`src/rtl/cpu_sequencer_pkg.sv`:
```
// Shared types and constants for the cpu_sequencer control FSM.
// Optional performance counters in the top are enabled by defining
// CPU_SEQ_PERF_COUNTERS_EN.
package cpu_sequencer_pkg;

  // Sequencer states; IDLE must stay the all-zero encoding (reset value).
  typedef enum logic [2:0] {
    IDLE   = 3'd0,
    FETCH  = 3'd1,
    DECODE = 3'd2,
    EXEC   = 3'd3,
    MEM    = 3'd4,
    DUMP   = 3'd5,
    HALT   = 3'd6,
    FAULT  = 3'd7
  } seq_state;

  // Register-file writeback source select.
  localparam logic WB_ALU = 1'b0;
  localparam logic WB_MEM = 1'b1;

  // PC update source select.
  localparam logic PC_SEQ = 1'b0;
  localparam logic PC_JMP = 1'b1;

  // States in which the sequencer waits on a memory handshake.
  function automatic logic is_wait_state(input seq_state s);
    return (s == FETCH) || (s == MEM);
  endfunction

  // States in which the core is considered running (counted as active cycles).
  function automatic logic is_active_state(input seq_state s);
    return !((s == IDLE) || (s == HALT) || (s == FAULT));
  endfunction

endpackage

```
`src/rtl/cpu_sequencer_seq_watchdog.sv`:
```
// Memory-wait watchdog for the sequencer.
// Counts consecutive wait cycles without an ack. 'expired' is raised
// combinationally during the TIMEOUT_CYCLES-th wait cycle when that cycle
// also has no ack, so the caller can move to FAULT on the next edge while an
// ack arriving on that same last cycle is still honoured.
// TIMEOUT_CYCLES = 0 removes the counter and never expires.
module seq_watchdog #(
  parameter int unsigned TIMEOUT_CYCLES = 255
) (
  input  logic clk,
  input  logic rst,
  input  logic clear,
  input  logic count_en,
  output logic expired
);

  localparam int unsigned W = (TIMEOUT_CYCLES > 0) ? $clog2(TIMEOUT_CYCLES + 1) : 1;

  generate
    if (TIMEOUT_CYCLES == 0) begin : g_off
      logic unused_wd;
      assign unused_wd = ^{clk, rst, clear, count_en};
      assign expired   = 1'b0;
    end else begin : g_on
      // Number of completed wait cycles; the current cycle is the last one
      // allowed when this equals TIMEOUT_CYCLES-1.
      localparam logic [W-1:0] LAST = W'(TIMEOUT_CYCLES - 1);

      logic [W-1:0] count;

      // Wait-cycle counter: cleared outside a wait, advanced on each ack-less wait cycle.
      always_ff @(posedge clk or posedge rst) begin
        if (rst) begin
          count <= '0;
        end else if (clear) begin
          count <= '0;
        end else if (count_en && (count != LAST)) begin
          count <= count + 1'b1;
        end
      end

      assign expired = count_en && (count == LAST);
    end
  endgenerate

endmodule

```
`src/rtl/cpu_sequencer.sv`:
```
// Multi-cycle control sequencer: FETCH -> DECODE -> EXEC [-> MEM] -> FETCH,
// with debug-dump, halt and a memory-wait watchdog that faults the core.
// Strobes are decoded combinationally from the current state and the
// handshake/decoder inputs, so an asynchronous reset drops every request and
// strobe immediately.
// Optional feature: define CPU_SEQ_PERF_COUNTERS_EN to build the cycle and
// retired-instruction counters; otherwise both count ports are tied to 0.
module cpu_sequencer
  import cpu_sequencer_pkg::*;
#(
  parameter int unsigned TIMEOUT_CYCLES = 255,
  parameter int unsigned CNT_W          = 32
) (
  input  logic             clk,
  input  logic             rst,
  // instruction memory handshake
  output logic             imemReq,
  input  logic             imemAck,
  output logic             irWE,
  // decoder control
  input  logic             jmpEn,
  input  logic             lsEn,
  input  logic             isStore,
  input  logic             aluWE,
  input  logic             xHalt,
  input  logic             xDebugDump,
  input  logic             branchTaken,
  // data memory handshake
  output logic             dmemReq,
  output logic             dmemWe,
  input  logic             dmemAck,
  // datapath strobes
  output logic             rfWE,
  output logic             rfWbSel,
  output logic             pcWE,
  output logic             pcSel,
  output logic             dumpStrobe,
  // status
  output logic             halted,
  output logic             fault,
  output logic [CNT_W-1:0] cycleCount,
  output logic [CNT_W-1:0] instretCount
);

  seq_state state;
  seq_state state_next;

  logic waiting;
  logic ack;
  logic wd_expired;

  // A handshake ack only counts in the state that issued the request.
  assign waiting = is_wait_state(state);
  assign ack     = ((state == FETCH) && imemAck) || ((state == MEM) && dmemAck);

  seq_watchdog #(
    .TIMEOUT_CYCLES(TIMEOUT_CYCLES)
  ) u_watchdog (
    .clk      (clk),
    .rst      (rst),
    .clear    (!waiting || ack),
    .count_en (waiting && !ack),
    .expired  (wd_expired)
  );

  // State register.
  always_ff @(posedge clk or posedge rst) begin
    if (rst) begin
      state <= IDLE;
    end else begin
      state <= state_next;
    end
  end

  // Next-state and strobe decode; every output defaults to inactive.
  always_comb begin
    state_next = state;
    imemReq    = 1'b0;
    irWE       = 1'b0;
    dmemReq    = 1'b0;
    dmemWe     = 1'b0;
    rfWE       = 1'b0;
    rfWbSel    = WB_ALU;
    pcWE       = 1'b0;
    pcSel      = PC_SEQ;
    dumpStrobe = 1'b0;
    halted     = 1'b0;
    fault      = 1'b0;

    case (state)
      IDLE: begin
        state_next = FETCH;
      end

      FETCH: begin
        imemReq = 1'b1;
        if (imemAck) begin
          irWE       = 1'b1;
          state_next = DECODE;
        end else if (wd_expired) begin
          state_next = FAULT;
        end
      end

      DECODE: begin
        // Halt outranks a debug dump encoded in the same instruction.
        if (xHalt) begin
          state_next = HALT;
        end else if (xDebugDump) begin
          state_next = DUMP;
        end else begin
          state_next = EXEC;
        end
      end

      EXEC: begin
        if (jmpEn) begin
          pcWE       = 1'b1;
          pcSel      = branchTaken ? PC_JMP : PC_SEQ;
          state_next = FETCH;
        end else if (lsEn) begin
          state_next = MEM;
        end else if (aluWE) begin
          rfWE       = 1'b1;
          rfWbSel    = WB_ALU;
          pcWE       = 1'b1;
          pcSel      = PC_SEQ;
          state_next = FETCH;
        end else begin
          pcWE       = 1'b1;
          pcSel      = PC_SEQ;
          state_next = FETCH;
        end
      end

      MEM: begin
        dmemReq = 1'b1;
        dmemWe  = isStore;
        if (dmemAck) begin
          pcWE  = 1'b1;
          pcSel = PC_SEQ;
          if (!isStore) begin
            rfWE    = 1'b1;
            rfWbSel = WB_MEM;
          end
          state_next = FETCH;
        end else if (wd_expired) begin
          state_next = FAULT;
        end
      end

      DUMP: begin
        dumpStrobe = 1'b1;
        pcWE       = 1'b1;
        pcSel      = PC_SEQ;
        state_next = FETCH;
      end

      HALT: begin
        halted = 1'b1;
      end

      FAULT: begin
        fault  = 1'b1;
        halted = 1'b1;
      end

      default: begin
        state_next = IDLE;
      end
    endcase
  end

`ifdef CPU_SEQ_PERF_COUNTERS_EN
  logic [CNT_W-1:0] cycle_cnt;
  logic [CNT_W-1:0] instret_cnt;

  // Performance counters: running cycles and retired instructions, wrapping naturally.
  always_ff @(posedge clk or posedge rst) begin
    if (rst) begin
      cycle_cnt   <= '0;
      instret_cnt <= '0;
    end else begin
      if (is_active_state(state)) begin
        cycle_cnt <= cycle_cnt + 1'b1;
      end
      if (pcWE) begin
        instret_cnt <= instret_cnt + 1'b1;
      end
    end
  end

  assign cycleCount   = cycle_cnt;
  assign instretCount = instret_cnt;
`else
  assign cycleCount   = '0;
  assign instretCount = '0;
`endif

endmodule

```
`config.mk`:
```
export PLATFORM = asap7
export DESIGN_NAME = cpu_sequencer
export DESIGN_NICKNAME = d
export VERILOG_FILES = /design/src/rtl/cpu_sequencer_pkg.sv /design/src/rtl/cpu_sequencer_seq_watchdog.sv /design/src/rtl/cpu_sequencer.sv
export SDC_FILE = /design/constraint.sdc
export NUM_CORES = 1
export LEC_CHECK = 0
export BUFFER_PORTS_ARGS = -buffer_cell BUFx2_ASAP7_75t_R
export CAP_MARGIN = 5
export CORE_ASPECT_RATIO = 0.75
export CORE_MARGIN = 3
export CORE_UTILIZATION = 46
export CORNER = WC
export CTS_BUF_LIST = BUFx16f_ASAP7_75t_R
export DETAILED_ROUTE_END_ITERATION = 6
export PLACE_DENSITY = 0.86
export SLEW_MARGIN = 20
export SYNTH_ARGS = -nofsm -noshare
export SYNTH_HDL_FRONTEND = slang
export SYNTH_SLANG_ARGS = --single-unit
export TNS_END_PERCENT = 1
```
`constraint.sdc`:
```
# times in ps, capacitances in fF
create_clock -name clk -period 730 [get_ports clk]
set_input_delay 109.5 -clock clk [delete_from_list [all_inputs] [get_ports clk]]
set_output_delay 109.5 -clock clk [all_outputs]
set_load 2 [all_outputs]
```
## Yosys cells after proc, flatten, opt, wreduce, memory -nomap -nowiden

Cells that the tools add are included.

- Add/sub/neg operators: 1
- Eq/ne operators: 9
- Multiplexer cells: 32
- Reductions and logical operators: 15

Operators by type and width:

| cell | count |
|---|---|
| 3-bit two-way mux | 7 |
| 1-bit two-way mux | 20 |
| 8-bit two-way mux | 2 |
| 3-bit case mux with 5 select lines | 1 |
| 3-bit == test, second input constant | 4 |
| 8-bit by 1-bit adder with 8-bit output, second input constant | 1 |
| 8-bit == test, second input constant | 1 |
| 8-bit inequality test, second input constant | 1 |
| 3-bit by 2-bit == test with 1-bit output, second input constant | 2 |
| 1-bit logical AND | 5 |
| 5-bit nonzero test | 1 |
| 2-bit OR reduction | 2 |
| 3-bit by 1-bit == test with 1-bit output, second input constant | 1 |
| 3-bit zero test | 1 |
| 1-bit logical OR | 3 |
| 1-bit case mux with 3 select lines | 1 |
| 1-bit zero test | 2 |
| 1-bit case mux with 2 select lines | 1 |
| 2-bit nonzero test | 1 |

- Register bits after elaboration: 11
- Bits of input ports: 11

## Depth between registers and ports, before layout

Gate-level depths: netlist of the first run.

- Depth in word-level cells: 9
- Gate-level depth with buffers: 6

## Modules after synthesis

Synthesis of the first run repeated with hierarchy kept, for this count alone.

- Cells, all modules: 158
- Area total of the unflattened synthesis: 16.738 µm²

Modules (own cells, without submodules):

| module | times used | cells an instance | area an instance (µm²) | seq. area each (µm²) |
|---|---|---|---|---|
| cpu_sequencer | 1 | 117 | 10.629 | 1.137 |
| seq_watchdog | 1 | 41 | 6.109 | 3.033 |

## Worst setup path after synthesis of the first run

Ideal clock, no wire load.

- Path type: flip-flop to output port
- From: register state[2]
- To: output rfWE
- Data arrival time: 281.2 ps
- Setup slack: 339.3 ps
- Stages on the path, launching flop included: 6
- Buffers on the path: 1
- Path through: DFFASRHQNx1 > INVx1 > AND3x1 > BUFx3 > AND3x2 > OR2x2

- Cells in the longest elaborated chain, start to end: 2

RTL lines:

| item | line | RTL |
|---|---|---|
| from (decl) | cpu_sequencer.sv:45 | `seq_state state;` |
| from (signal assigned) | cpu_sequencer.sv:71 | `state <= state_next;` |
| 3-bit == test or 3-bit by 2-bit == test with 1-bit output (tied branches) | cpu_sequencer.sv:90 | `case (state)` |
| 1-bit case mux with 2 select lines (*) | cpu_sequencer.sv:90 |  |
| to (decl) | cpu_sequencer.sv:33 | `output logic rfWE,` |

Mark *: on every way between the ends. The rest lies on a longest branch, timed or not.

## Worst setup path after layout of the first run

Ends and elaborated chain as after synthesis.

==> metrics, run 1 <==
Max-Slew Margin vs Limit a little over half; CP Capture Type output pin; final hold vios 0; sequential share of power around 25%; Synth Instances 150; largest net degree at the start of global routing 13; maximum fanout along the worst path 12; RSZ-0062 raised after global routing no; Worst-Skew Late Latency between 40 and 50 ps; hpwl dp around 430 um; Die Area roughly 140 um2; clock power share roughly a third; Sw Share a little under two fifths; setup bufs post-CTS 0; status completed; critical path startpoint state[2]$_DFFE_PP0P_; die span in y around 11 um; reg-to-reg endpoint state[1]$_DFFE_PP0P_; gr usage total ~3.8%; Psw 32.56 uW; total gr overflow 0; Syn Area/Cell between 0.1 and 0.15 um2; share of cells above drive strength 1 approximately a quarter; Fillers between 150 and 200; n_diodes 0; initial core utilization around half; CTS H-Tree Depth 1; Final Cycle Share slightly above 70%; pwr dens approximately 5000 nW/um2; R2R Path Start state[2]$_DFFE_PP0P_; final worst path period need 527.1 ps; drt wl/cell between 2 and 2.5 um; drc violations 0; register area share after synthesis 26.88%; # nets final approximately 190; WL M4 about 92 um; max frequency about 1900 MHz; Clock Sinks 11; total number of vias ~1100; FF+latch count, synth 11; max-cap viol count 0; clock tree from TritonCTS built; first-pass GRT wire length roughly 630 um; Final Wtd Congestion 0.4543; Multi-input gate area 5.511 um2; synth-to-layout area growth 10.15%; post-synth top area share a little over 30%; CTS max path bufs 2; M2 Routed Length between 100 and 150 um; Register Area ~4.2 um2; Die W 12.71 um; vias in the first global route slightly above 1000; maximum vdd drop 0.001042 V; Leak approximately 0.16 uW; worst hold path class in2async; area of the mapped netlist 15.51 um2; Worst setup SP type flip-flop; Yosys cell types 30; post-route ant nets 0; Starting DRT DRC Count 15; Top Ports 86; PortBufs 21; ys flop type DFFASRHQNx1; most frequent cell after synthesis BUFx2; commonest cells in the netlist BUFx2, DFFASRHQNx1, INVx1, AND3x1, NAND2x1; worst slew pin tran 150.7 ps; Critical Path RT slightly above 600 ps; FF-to-FF setup slack around 320 ps; Worst setup endpoint rfWE; clk_skew 1.519 ps; clock-pin slew on the worst setup and hold paths roughly 12 ps; CP Class reg2out; cell taking the most area after synthesis BUFx2; Int Pwr 52.32 uW; setup tns final 0 ps; WHS approximately 100 ps; Post-Route WL between 400 and 500 um; logic gate share of total power 41.6%; Setup violations, final 0; ys async rst share between 90% and 100%; Site Rows 17; CP arrival about 420 ps; Core Region about 30 um2; Slew Limit Fails 0; Pre-antenna DRT Iters 2; synth top area cells BUFx2, DFFASRHQNx1, AND3x1; hold buffer count at cts 0; CTS root buf BUFx16f; WL M3 approximately 190 um; post-CTS sizing 0; vias per inst 5.146; yosys warns 1; reg2reg path depth 5; Num CTS Buffers 3
[critical path, stage by stage (launching register included)]
cell	delay [ps]
DFFASRHQNx1	145
INVx1	47
AND3x1	66
AND3x2	51
OR2x2	29
BUFx2	30
[power by group through the flow]
stage	logic, uW	registers [uW]	clock network [uW]
final	35.3	21.0	28.7
after CTS	35.2	20.9	29.0
after global placement	35.1	20.9	0
after floorplan	40.4	16.1	0
after global routing	37.8	21.4	29.6
after detailed placement	35.1	21.1	0
[layer usage]
layer / share of wire (%) / track usage [%] / vias to the layer above
M5: 16 / 2.925 / 0
M2: 23 / 4.872 / 519
M4: 20 / 4.325 / 60
M1: - / - / 400
M3: 41 / 7.030 / 117
M6: 0 / 0 / 0
M7: 0 / 0 / -
[flip-flops by register name, indices dropped and copies added (netlist names)]
name	count
u_watchdog.g_on.count	8
state	3
[per-stage QoR]
stage / total power, uW / setup slack (ps) / cells / cell area [um2] / utilization [%]
after floorplan: 56.47 / 339.3 / 223 / 18.71 / -
after global placement: 56.02 / 266.6 / 209 / 16.08 / 52.75
after detailed placement: 56.13 / 257.7 / 209 / 16.08 / 52.75
after CTS: 85.08 / 202.2 / 213 / 17.09 / 56.05
after global routing: 88.91 / 187.6 / 213 / 17.09 / 56.05
final: 85.05 / 202.9 / 213 / 17.09 / 56.05
[cells in the final DEF, fill, tap and decap left out, types with 3 or more instances in the layout]
cell type    synthesis  layout
TIELOx1              1      64
BUFx2               65      21
INVx1               11      12
DFFASRHQNx1         11      11
TIEHIx1              1      11
AND3x1              10      10
NAND2x1              6       6
AND2x2               5       5
AND4x1               4       4
OR3x1                4       4
AO21x1               4       4
BUFx16f              0       3
[layout make-up]
class / instances / area share [%]
clock buffer: 3 / 5.631
clock inverter: 1 / 0.2560
inverter: 13 / 3.498
multi-input combinational: 55 / 32.25
sequential: 11 / 24.40
tap: 34 / 5.802
tie: 75 / 19.20
timing repair buffer: 21 / 8.959
[kinds of logic after synthesis]
| family | after synthesis | synth area share (%) |
|---|---|---|
| compound gates | 12 | 8.835 |
| xor+xnor | 2 | 2.068 |
| buf+inv | 82 | 37.03 |
| flops | 11 | 26.88 |
| other cells | 2 | 0.5639 |
| simple gates | 41 | 24.62 |
[worst min path at each step]
| stage | endpoint | slack (ps) | cells after the start |
|---|---|---|---|
| finish | state[0]$_DFFE_PP0P_ | 100 | 2 |
| global route | u_watchdog.g_on.count[2]$_DFFE_PP0P_ | 103 | 2 |
| CTS | state[2]$_DFFE_PP0P_ | 101 | 2 |
| detailed placement | u_watchdog.g_on.count[6]$_DFFE_PP0P_ | 106 | 2 |
| global placement | u_watchdog.g_on.count[6]$_DFFE_PP0P_ | 105 | 2 |
| floorplan | u_watchdog.g_on.count[6]$_DFFE_PP0P_ | 102 | 2 |
Note: power is estimated with default switching activity, not from simulation.
==> inputs of run 2 (changes only) <==
--- a/config.mk
+++ b/config.mk
@@ -5,15 +5,16 @@
 export SDC_FILE = /design/constraint.sdc
 export NUM_CORES = 1
 export LEC_CHECK = 0
+export ABC_AREA = 1
 export BUFFER_PORTS_ARGS = -buffer_cell BUFx2_ASAP7_75t_R
 export CAP_MARGIN = 5
 export CORE_ASPECT_RATIO = 0.75
 export CORE_MARGIN = 3
-export CORE_UTILIZATION = 46
+export CORE_UTILIZATION = 40
 export CORNER = WC
 export CTS_BUF_LIST = BUFx16f_ASAP7_75t_R
 export DETAILED_ROUTE_END_ITERATION = 6
-export PLACE_DENSITY = 0.86
+export PLACE_DENSITY = 0.78
 export SLEW_MARGIN = 20
 export SYNTH_ARGS = -nofsm -noshare
 export SYNTH_HDL_FRONTEND = slang
==> constraint.sdc (replaced) <==
# times in ps, capacitances in fF
create_clock -name clk -period 460 [get_ports clk]
set_input_delay 69 -clock clk [delete_from_list [all_inputs] [get_ports clk]]
set_output_delay 69 -clock clk [all_outputs]
set_load 2 [all_outputs]
==> metrics, run 2 <==
GRT busiest layer M3; # nets final between 200 and 250; clock tree from TritonCTS built; CTS max path bufs 2; Die Area about 160 um2; Final Cycle Share 95.48%; commonest non-fill, non-tap cell in the layout TIELOx1; final design utilization a little under half; largest net degree at the start of global routing 12; Synth Instances 167; Die W 13.56 um; Core Region between 40 and 50 um2; area of the mapped netlist 17.15 um2; post-synth top area share between 20% and 30%; ys async rst share between 90% and 100%; vias in the first global route between 1000 and 1500; RSZ-0062 raised after global routing no; CP top delay family flip-flops; setup tns final 0 ps; maximum fanout along the worst path 6; global-route M3 utilization roughly 6.5%; PortBufs 21; worst slew pin tran ~140 ps; post-route ant nets 0; commonest cells in the netlist BUFx2, NOR2x1, INVx1, AND3x1, DFFASRHQNx1; yosys warns 1; Syn Area/Cell just over 0.1 um2; Top Ports 86; hold buffer count at cts 0; Pre-antenna DRT Iters 2; Worst-Skew Late Latency ~48 ps; synth top area cells BUFx2, DFFASRHQNx1, NOR2x1; Fillers between 200 and 250; largest registers u_watchdog.g_on.count (8), state (3); CTS root buf BUFx16f; register area share after synthesis 24.32%; final worst path period need ~440 ps; Clock Sinks 11; total number of vias roughly 1200; Slew Limit Fails 0; Site Rows 20; status completed; initial core utilization between 40% and 50%; Largest register FFs 8; Top reg by flops u_watchdog.g_on.count; pwr dens between 7000 and 8000 nW/um2; total gr overflow 0; Num CTS Buffers 3; GR Util M2 about 5%; Worst setup SP type flip-flop; cell breakdown of the critical path INVx4 -> NAND2x1 -> INVx1 -> AO32x1 -> BUFx2; Max-Slew Margin vs Limit 55.16%; gr usage total between 3 and 4%; Starting DRT DRC Count 40; Setup violations, final 0; ys flop type DFFASRHQNx1; CP max stage cell DFFASRHQNx1; max frequency ~2300 MHz; Yosys cell types 24; CTS H-Tree Depth 1; clock-pin slew on the worst setup and hold paths approximately 12 ps; Final Wtd Congestion approximately 0.51; CP arrival around 370 ps; Post-Route WL ~480 um; share of cells above drive strength 1 between 20% and 30%; Leak about 0.18 uW; CP max stage delay ~140 ps; die span in y between 10 and 15 um; grt M4 use 3.064%; worst hold path class in2async; cell taking the most area after synthesis BUFx2; synth-to-layout area growth 12.42%; hpwl dp approximately 450 um; first-pass GRT wire length 665 um; vias per inst slightly below 5; most frequent cells in the layout TIELOx1, BUFx2, NOR2x1; drt wl/cell between 2 and 2.5 um; maximum vdd drop 0.002729 V; n_diodes 0; Critical Path RT between 300 and 400 ps; clk_skew 1.448 ps; drc violations 0; buffer and inverter count on the worst path 3; final hold vios 0; FF+latch count, synth 11; max-cap viol count 0; CP Capture Type output pin; CP Class reg2out; most frequent cell after synthesis BUFx2
run 2: area by class of cell:
| type | count | area, um2 | share of cell area [%] |
|---|---|---|---|
| Multi-Input combinational cell | 68 | 6.940 | 36.01 |
| Inverter | 19 | 0.9477 | 4.917 |
| Tie cell | 75 | 3.281 | 17.02 |
| Sequential cell | 11 | 4.170 | 21.63 |
| Timing Repair Buffer | 24 | 1.750 | 9.077 |
| Clock buffer | 3 | 0.9623 | 4.992 |
| Tap cell | 40 | 1.166 | 6.051 |
| Clock inverter | 1 | 0.05832 | 0.3026 |
run 2: power by group:
| group | switching (uW) | internal, uW |
|---|---|---|
| Clock | 10.6 | 35.6 |
| Combinational | 43.6 | 24.9 |
| Sequential | 7.10 | 21.4 |
| Total | 61.2 | 81.9 |
run 2: kinds of logic after synthesis:
logic type	count (synthesis)	share of synthesized area, %
DFF	11	24.32
buffers and inverters	86	34.69
and+or+nand+nor	54	31.63
other	2	0.5102
AOI/OAI and AO/OA	14	8.844
run 2: metal layers:
| layer | routed length (um) | share of wire, % |
|---|---|---|
| M7 | 0 | 0 |
| M6 | 0 | 0 |
| M2 | 112 | 23 |
| M5 | 77 | 16 |
| M4 | 92 | 19 |
| M3 | 202 | 42 |
run 2: worst reg2reg max path, delay by kind of cell, from the launching register on:
family | cells | stage delay [ps]
AND/OR/NAND/NOR | 4 | 131
buffers and inverters | 1 | 30
AO/OA/AOI/OAI | 2 | 36
flip-flops | 1 | 142
run 2: final timing paths:
path,from,to,cells after the start,slack [ps]
max in group asynchronous,rst,u_watchdog.g_on.count[4]$_DFFE_PP0P_,2,375
max reg2reg,state[0]$_DFFE_PP0P_,state[0]$_DFFE_PP0P_,7,87
min in group clk,imemAck,state[2]$_DFFE_PP0P_,4,69
min reg2reg,u_watchdog.g_on.count[4]$_DFFE_PP0P_,u_watchdog.g_on.count[4]$_DFFE_PP0P_,2,107
min,rst,u_watchdog.g_on.count[0]$_DFFE_PP0P_,2,57
max,state[0]$_DFFE_PP0P_,rfWE,5,21
run 2: what timing repair did:
item,in CTS,in global routing
setup buffers,0,2
hold endpoints to repair,0,0
endpoints found under the setup margin,0,2
gates resized for setup,0,0
run 2: stage by stage:
step | setup slack [ps] | total power [uW] | instance area (um2) | instances | hold WS, ps
2_1_floorplan | 73.99 | 93.53 | 20.34 | 240 | 76.64
3_3_place_gp | 62.90 | 95.83 | 18.11 | 235 | 103.9
4_1_cts | 5.676 | 142.5 | 19.13 | 239 | 60.80
6_report | 20.78 | 143.3 | 19.27 | 241 | 57.05
5_1_grt | 8.412 | 150.5 | 19.27 | 241 | 64.28
3_5_place_dp | 58.90 | 95.85 | 18.11 | 235 | 106.9
